## src/rtl/karatsuba_82_seq_pkg.sv

```systemverilog
// Shared widths, FSM encodings and the carry-less helper for the 82x82 GF(2) multiplier.
package karatsuba_82_seq_pkg;

   localparam int W  = 82;
   localparam int H  = 41;
   localparam int PW = 2 * H - 1;
   localparam int CW = 2 * W - 1;

   localparam logic [2:0] S_IDLE  = 3'd0;
   localparam logic [2:0] S_MUL_L = 3'd1;
   localparam logic [2:0] S_MUL_H = 3'd2;
   localparam logic [2:0] S_MUL_M = 3'd3;
   localparam logic [2:0] S_DONE  = 3'd4;

   // Schoolbook carry-less product of two 21-bit polynomials (41-bit result).
   function automatic logic [40:0] clmul_21(input logic [20:0] x, input logic [20:0] y);
      logic [40:0] r;
      r = '0;
      for (int i = 0; i < 21; i++) begin
         if (y[i]) r = r ^ (41'(x) << i);
      end
      return r;
   endfunction

endpackage

```

## src/rtl/karatsuba_41x41.sv

```systemverilog
// Combinational 41x41 carry-less multiplier, one Karatsuba level over 21/20-bit halves.
module karatsuba_41x41
   import karatsuba_82_seq_pkg::*;
(
   input  logic [40:0] a,
   input  logic [40:0] b,
   output logic [80:0] p
);

   logic [20:0] al, ah, bl, bh;
   logic [40:0] ll, hh, mm, mid;

   assign al = a[20:0];
   assign bl = b[20:0];
   assign ah = {1'b0, a[40:21]};
   assign bh = {1'b0, b[40:21]};

   assign ll  = clmul_21(al, bl);
   assign hh  = clmul_21(ah, bh);
   assign mm  = clmul_21(al ^ ah, bl ^ bh);
   assign mid = mm ^ ll ^ hh;

   // hh spans at most 39 bits, so shifting by 42 loses nothing.
   assign p = 81'(ll) ^ (81'(mid) << 21) ^ (81'(hh) << 42);

endmodule

```

## src/rtl/karatsuba_82_seq.sv

```systemverilog
// Sequential 82x82 carry-less multiplier: one shared 41x41 core used for three
// sub-products over three cycles, with a valid/ready input and a held result.
module karatsuba_82_seq
   import karatsuba_82_seq_pkg::*;
(
   input  logic          clk,
   input  logic          rst_n,
   input  logic          in_valid,
   output logic          in_ready,
   input  logic [W-1:0]  a,
   input  logic [W-1:0]  b,
   output logic          out_valid,
   input  logic          out_ready,
   output logic [CW-1:0] c,
   output logic          busy
);

   logic [2:0]    state;
   logic [W-1:0]  a_q, b_q;
   logic [PW-1:0] ll_q, hh_q;
   logic [CW-1:0] c_q;

   logic [H-1:0]  core_a, core_b;
   logic [PW-1:0] core_p;
   logic [PW-1:0] tmp;

   // NOTE: every signal assigned in always_comb gets a default first, so no latch is inferred.
   always_comb begin
      core_a = '0;
      core_b = '0;
      case (state)
         S_MUL_L: begin
            core_a = a_q[H-1:0];
            core_b = b_q[H-1:0];
         end
         S_MUL_H: begin
            core_a = a_q[W-1:H];
            core_b = b_q[W-1:H];
         end
         S_MUL_M: begin
            core_a = a_q[W-1:H] ^ a_q[H-1:0];
            core_b = b_q[W-1:H] ^ b_q[H-1:0];
         end
         default: ;
      endcase
   end

   karatsuba_41x41 u_core (
      .a (core_a),
      .b (core_b),
      .p (core_p)
   );

   // Middle term; the MUL_M product feeds c_q directly without an intermediate register.
   assign tmp = core_p ^ hh_q ^ ll_q;

   // NOTE: operand and partial registers are reset too, so a discarded operation leaves no residue.
   // NOTE: sequential state uses non-blocking assignments only.
   always_ff @(posedge clk or negedge rst_n) begin
      if (!rst_n) begin
         state <= S_IDLE;
         a_q   <= '0;
         b_q   <= '0;
         ll_q  <= '0;
         hh_q  <= '0;
         c_q   <= '0;
      end else begin
         case (state)
            S_IDLE: begin
               if (in_valid) begin
                  a_q   <= a;
                  b_q   <= b;
                  state <= S_MUL_L;
               end
            end
            S_MUL_L: begin
               ll_q  <= core_p;
               state <= S_MUL_H;
            end
            S_MUL_H: begin
               hh_q  <= core_p;
               state <= S_MUL_M;
            end
            S_MUL_M: begin
               c_q   <= {{(CW-PW){1'b0}}, ll_q}
                      ^ {{(CW-PW-H){1'b0}}, tmp, {H{1'b0}}}
                      ^ {hh_q, {W{1'b0}}};
               state <= S_DONE;
            end
            S_DONE: begin
               if (out_ready) state <= S_IDLE;
            end
            default: state <= S_IDLE;
         endcase
      end
   end

   assign in_ready  = (state == S_IDLE);
   assign out_valid = (state == S_DONE);
   assign busy      = (state != S_IDLE);
   assign c         = c_q;

endmodule

```

## config.mk

```make
export PLATFORM = ihp-sg13g2
export DESIGN_NAME = karatsuba_82_seq
export DESIGN_NICKNAME = d
export VERILOG_FILES = /design/src/rtl/karatsuba_82_seq_pkg.sv /design/src/rtl/karatsuba_41x41.sv /design/src/rtl/karatsuba_82_seq.sv
export SDC_FILE = /design/constraint.sdc
export NUM_CORES = 2
export LEC_CHECK = 0
export BUFFER_PORTS_ARGS = -buffer_cell sg13g2_buf_2
export CAP_MARGIN = 40
export CORE_ASPECT_RATIO = 0.8
export CORE_MARGIN = 20
export CORE_UTILIZATION = 35
export DETAILED_ROUTE_END_ITERATION = 7
export GPL_TIMING_DRIVEN = 0
export PLACE_DENSITY = 0.58
export SLEW_MARGIN = 20
export SYNTH_ARGS = -nofsm -noshare
export SYNTH_HDL_FRONTEND = slang
export SYNTH_SLANG_ARGS = --single-unit
```

## constraint.sdc

```tcl
create_clock -name clk -period 3.1 [get_ports clk]
set_input_delay 0.31 -clock clk [delete_from_list [all_inputs] [get_ports clk]]
set_output_delay 0.31 -clock clk [all_outputs]
set_load 0.05 [all_outputs]
```

## Yosys cells after proc, flatten, opt, wreduce, memory -nomap -nowiden

Cells that the tools add are included.

| word-level totals | value |
|---|---|
| bits in registers | 492 |
| input port bits | 168 |
| output and inout port bits | 166 |
| logic and storage cells | 154 |

| operators by class | value |
|---|---|
| equal/unequal tests | 6 |
| mux-type cells | 67 |
| bitwise logic cells | 71 |
| reduce and logical (&&, ||, !) cells | 4 |

Operator list:

| operator | number |
|---|---|
| 41-bit 2-to-1 mux | 59 |
| 41-bit one-hot mux with 3 select lines | 2 |
| 41-bit bitwise XOR | 6 |
| 122-bit by 163-bit bitwise XOR with 163-bit output | 1 |
| 81-bit bitwise XOR | 2 |
| 41-bit by 22-bit bitwise XOR with 41-bit output | 3 |
| 41-bit by 23-bit bitwise XOR with 41-bit output | 3 |
| 41-bit by 24-bit bitwise XOR with 41-bit output | 3 |
| 41-bit by 25-bit bitwise XOR with 41-bit output | 3 |
| 41-bit by 26-bit bitwise XOR with 41-bit output | 3 |
| 41-bit by 27-bit bitwise XOR with 41-bit output | 3 |
| 41-bit by 28-bit bitwise XOR with 41-bit output | 3 |
| 41-bit by 29-bit bitwise XOR with 41-bit output | 3 |
| 41-bit by 30-bit bitwise XOR with 41-bit output | 3 |
| 41-bit by 31-bit bitwise XOR with 41-bit output | 3 |
| 41-bit by 32-bit bitwise XOR with 41-bit output | 3 |
| 41-bit by 33-bit bitwise XOR with 41-bit output | 3 |
| 41-bit by 34-bit bitwise XOR with 41-bit output | 3 |
| 41-bit by 35-bit bitwise XOR with 41-bit output | 3 |
| 41-bit by 36-bit bitwise XOR with 41-bit output | 3 |
| 41-bit by 37-bit bitwise XOR with 41-bit output | 3 |
| 41-bit by 38-bit bitwise XOR with 41-bit output | 3 |
| 41-bit by 39-bit bitwise XOR with 41-bit output | 3 |
| 81-bit by 122-bit bitwise XOR with 122-bit output | 1 |
| other kinds (17) | 23 |

## Logic depth before layout (Yosys ltp)

| logic depth | value |
|---|---|
| word-level depth | 52 |
| depth in mapped cells | 18 |
| depth with buffers taken out | 12 |

## By module

Synthesis repeated with hierarchy kept, for this count alone.

| second synthesis, totals | value |
|---|---|
| cells, all modules | 4,614 |
| area total of the unflattened synthesis | 74,479.3 µm² |

Modules (own cells, without submodules):

| module | times used | cells an instance | area each (µm²) | sequential area each (µm²) |
|---|---|---|---|---|
| karatsuba_82_seq | 1 | 1,702 | 40,619.0 | 24,102.5 |
| karatsuba_41x41 | 1 | 2,912 | 33,860.3 | 0.0 |

## Least setup slack after synthesis

Ideal clock, no wire load.

| timing path | value |
|---|---|
| kind | register to register |
| start point | reg state[0] |
| end point | reg c_q[81], in the netlist c[81] |
| library setup time | 0.126 ns |
| arrival time | 1.978 ns |
| required time | 2.974 ns |
| slack | 0.996 ns |
| cell stages (with the launch flop) | 19 |
| buffers on the path | 6 |
| period minus slack after synthesis | 2.104 ns |
| cells stage by stage | dfrbpq_1 buf_16 buf_16 buf_8 nand2_1 xnor2_1 buf_2 or3_1 buf_1 buf_2 a22oi_1 xor2_1 xnor2_1 xnor2_1 xnor2_1 xnor2_1 xnor2_1 xnor2_1 o21ai_1 |

| between the ends | value |
|---|---|
| word-level cells in the longest chain between the ends | 52 |
| elaborated cells on any way between the ends | 136 |
| those cells by class | eq/ne: 3; mux: 64; bitwise: 69 |

RTL lines:

| element | RTL line | source |
|---|---|---|
| start, declared | karatsuba_82_seq.sv:18 | `logic [2:0] state;` |
| start signal, assigned | karatsuba_82_seq.sv:61 | `state <= S_IDLE;` |
| start signal, assigned | karatsuba_82_seq.sv:73 | `state <= S_MUL_L;` |
| start signal, assigned | karatsuba_82_seq.sv:78 | `state <= S_MUL_H;` |
| 3-bit by 2-bit == test with 1-bit output (tied with other cells) | karatsuba_82_seq.sv:31, karatsuba_82_seq.sv:68 |  |
| 41-bit one-hot mux with 3 select lines | karatsuba_82_seq.sv:31 | `case (state)` |
| 21-bit by 20-bit bitwise XOR with 21-bit output | karatsuba_41x41.sv:20 | `assign mm = clmul_21(al ^ ah, bl ^ bh);` |
| 21-bit 2-to-1 mux | karatsuba_82_seq_pkg.sv:20 | `if (y[i]) r = r ^ (41'(x) << i);` |
| 41-bit by 22-bit bitwise XOR with 41-bit output | karatsuba_82_seq_pkg.sv:20 |  |
| 41-bit 2-to-1 mux | karatsuba_82_seq_pkg.sv:20 |  |
| 41-bit by 23-bit bitwise XOR with 41-bit output | karatsuba_82_seq_pkg.sv:20 |  |
| 41-bit 2-to-1 mux | karatsuba_82_seq_pkg.sv:20 |  |
| (+34 left out) | -- |  |
| 41-bit bitwise XOR | karatsuba_82_seq_pkg.sv:20 |  |
| 41-bit 2-to-1 mux | karatsuba_82_seq_pkg.sv:20 |  |
| 41-bit bitwise XOR (2 in series) | karatsuba_41x41.sv:21 | `assign mid = mm ^ ll ^ hh;` |
| 41-bit by 62-bit bitwise XOR with 62-bit output | karatsuba_41x41.sv:24 | `assign p = 81'(ll) ^ (81'(mid) << 21) ^ (81'(hh) << 42);` |
| 62-bit by 81-bit bitwise XOR with 81-bit output | karatsuba_41x41.sv:24 |  |
| 81-bit bitwise XOR (2 in series) | karatsuba_82_seq.sv:55 | `assign tmp = core_p ^ hh_q ^ ll_q;` |
| 81-bit by 122-bit bitwise XOR with 122-bit output | karatsuba_82_seq.sv:86 | `^ {{(CW-PW-H){1'b0}}, tmp, {H{1'b0}}}` |
| 122-bit by 163-bit bitwise XOR with 163-bit output | karatsuba_82_seq.sv:87 | `^ {hh_q, {W{1'b0}}};` |
| end signal, assigned | karatsuba_82_seq.sv:85 | `c_q <= {{(CW-PW){1'b0}}, ll_q}` |
| end, declared | karatsuba_82_seq.sv:21 | `logic [CW-1:0] c_q;` |

Several ways; a longest one is shown, not always the timed one.
A chain may end at the register's enable or synchronous reset.

## Final worst setup path

| timing path | value |
|---|---|
| start point | reg state[0] |
| end point | reg c_q[77], in the netlist c[77] |

Same word-level chain as after synthesis.

==> qor.yml <==
gp_congestion: 0.6037
start_kind: "flip-flop"
ys_types: 27
drtIter0Drc: 3528
netlist.area_leader.share_pct: 31.71
h-tree-depth: 4
vias: 39840
cts_buffer_depth: 3
crit_family: "XOR/XNOR gates"
yosysTopAreaCell: "dfrbpq_1"
worst_pin_slew_ns: 0.5015
synth_compound_area_share_pct: 4.979
finalClockSkew_ns: 0.02187
port_buffers: 333
instances_no_fill: 6040
grt-busiest-layer: "Metal2"
worstReg2RegEnd: "c[77]$_DFFE_PN0P_"
syn_area_sq_um: 76020
drv_slew: 0
min_to: "a_q[41]$_DFFE_PN0P_"
grt_max_degree: 17
hold_path.class: "in -> reg"
dp_cells: 5647
cpMostUsedCell: "xnor2_1"
synth_mux_area_share_pct: 9.071
synth_commonest_cells: "xnor2_1 (1,304), nor2_1 (559), nand2_1 (503)"
routed_wirelength_um: 268800
syn_nets: 5035
rsz0062_at_grt: "yes"
drt-pass1-iter-count: 5
clkTransAtPathRegs_ns: 0.03
num-nets-final: 6205
syn_area_per_cell_sq_um: 15.62
drc_errors: 0
yosys.area_share.xor_xnor_pct: 30.25
min_path_cells: 2
slew_headroom_pct: 80.00
synthCells: 4867
critPathArrivalTime_ns: 3.41
initial_core_util_pct: 35.43
finalCritPeriodShare_pct: 102.7
yosysSeqAreaShare_pct: 31.71
fp.dieH_um: 456.8
metal3_usage_pct: 22.38
fmax_mhz: 314.2
critical_path_class: "reg -> reg"
num_rows: 109
dpl.hpwl_um: 216200
tap-cell-count: 0
cap_violations: 0
grt_first_pass_wirelength_um: 367700
crit_required_ns: 3.32
layout_setup_ws_ns: -0.08285
grt_use_metal2_pct: 26.99
hold_viol: 0
rrSetupSlack_ns: -0.08
synth_comb_area_leader: "XOR/XNOR gates"
clkSinkCount: 492
cpPeakStageDelay_ns: 0.22
grt_use_total_pct: 13.16
r2r_start: "state[0]$_DFFE_PN0P_"
detail-route-antenna-nets: 0
crit_fanout: 8
cts_buffers: 79
diodes: 0
worstRegToRegCells: 25
synth_ff_type: "dfrbpq_1"
cpMaxStageDelayCell: "xnor2_1"
grtUsagemetal4_pct: 2.057
hold_start: "a[41]"
core_area_sq_um: 214600
clockRootBuffer: "buf_16"
synth_area_leaders: "dfrbpq_1 (32%), xnor2_1 (25%), mux2_1 (9.1%)"
wl_per_cell_um: 44.51
violations: "fanout limit, setup timing"
synthToLayoutAreaGrowth_pct: 21.91
via_per_inst: 6.596
cts_tree: "built"
final-setup-viol-count: 7
dieArea_sq_um: 256300
yosysMostFrequentCell: "xnor2_1"
grt_pass1_vias: 40340
die_w_um: 561.0
yosys_warnings: 1
insertion_delay_ns: 0.36
antenna_found_initial: 1
ioPinCount: 334
fin_crit_ns: 3.183
yosys_register_bits: 492
critical_path.endpoint_type: "flip-flop"
synth-simple-area-share_pct: 15.84
grt-ovfl-total: 0
cp_num_buf_inv: 13
setup_tns_ns: -0.2690
status: "finished, violations left"
drive_above_1_share_pct: 21.72
drv_fanout: 1
-- registers in the layout (all words and copies together), names as in the netlist --
register and flops:
hh_q 81, b_q 82, state 3, a_q 82
c 163, ll_q 81
-- per-stage QoR --
| stage | hold WS, ns | area (sq um) | setup slack, ns | utilization, % |
|---|---|---|---|---|
| 6_report | 0.1490 | 92670 | -0.08285 | 43.19 |
| 4_1_cts | 0.06723 | 90150 | -0.02690 | 42.01 |
| 3_5_place_dp | 0.2762 | 82280 | -1.553 | 38.35 |
| 5_1_grt | 0.06695 | 92670 | -0.1258 | 43.19 |
| 2_1_floorplan | 0.2704 | 76020 | 0.9960 | - |
| 3_3_place_gp | 0.2727 | 79040 | -4.218 | 36.83 |
-- metal layers --
layer   vias to the layer above  routed length (um)  share of wire [%]
Metal1                    18430                   -                  -
Metal2                    18380              112400                 42
Metal3                     2472              121800                 45
Metal4                      563               23520                8.7
Metal5                        -               11110                4.1
-- cell usage in the layout (no fill, tap or decap), drive strengths merged, types with 14 or more instances in the layout --
cell type and instances:
buf 1695, xnor2 1304, nor2 560, nand2 538, dfrbpq 492, mux2 380, xor2 280, nor3 250
a22oi 244, o21ai 110, nand3 78, or2 42, or3 40, a21oi 14
-- kinds of logic (layout without fill, tap and decap cells) --
family,Yosys count,count (layout)
and+or+nand+nor,1515,1515
buffers and inverters,527,1700
DFF,492,492
AOI/OAI and AO/OA,369,369
muxes,380,380
xor gates and xnor gates,1584,1584
-- worst max-delay path by stage --
stage	depth (start not counted)	from	endpoint	slack (ns)
after detailed placement	21	state[0]$_DFFE_PN0P_	c[89]$_DFFE_PN0P_	-1.55
after CTS	19	state[2]$_DFFE_PN0P_	c[89]$_DFFE_PN0P_	-0.03
after global placement	1	rst_n	c[131]$_DFFE_PN0P_	-4.22
after floorplan	18	state[0]$_DFFE_PN0P_	c[81]$_DFFE_PN0P_	1.0
after global routing	23	state[1]$_DFFE_PN0P_	c[89]$_DFFE_PN0P_	-0.13
final	25	state[0]$_DFFE_PN0P_	c[77]$_DFFE_PN0P_	-0.08
-- area by class of cell --
type,instances,area [sq um]
fillers,13070,121900
multi-input cells,3848,45970
flip-flops and latches,492,24110
repair buffers,1099,12220
plain buffers,515,6675
clock buffers,81,3674
clock inverters,3,18.14
inverters,2,12.70
-- repair_timing --
item | 4_1_cts | 5_1_grt
setup buffers | 227 | 92
hold endpoints to repair | 0 | 0
pin swaps | 166 | 182
hold buffers | 0 | 0
resized for setup | 296 | 308
setup endpoints to repair | 238 | 215
Power is not shown: default switching activity piles up to over one toggle a cycle in this logic, so the estimate is an artifact.
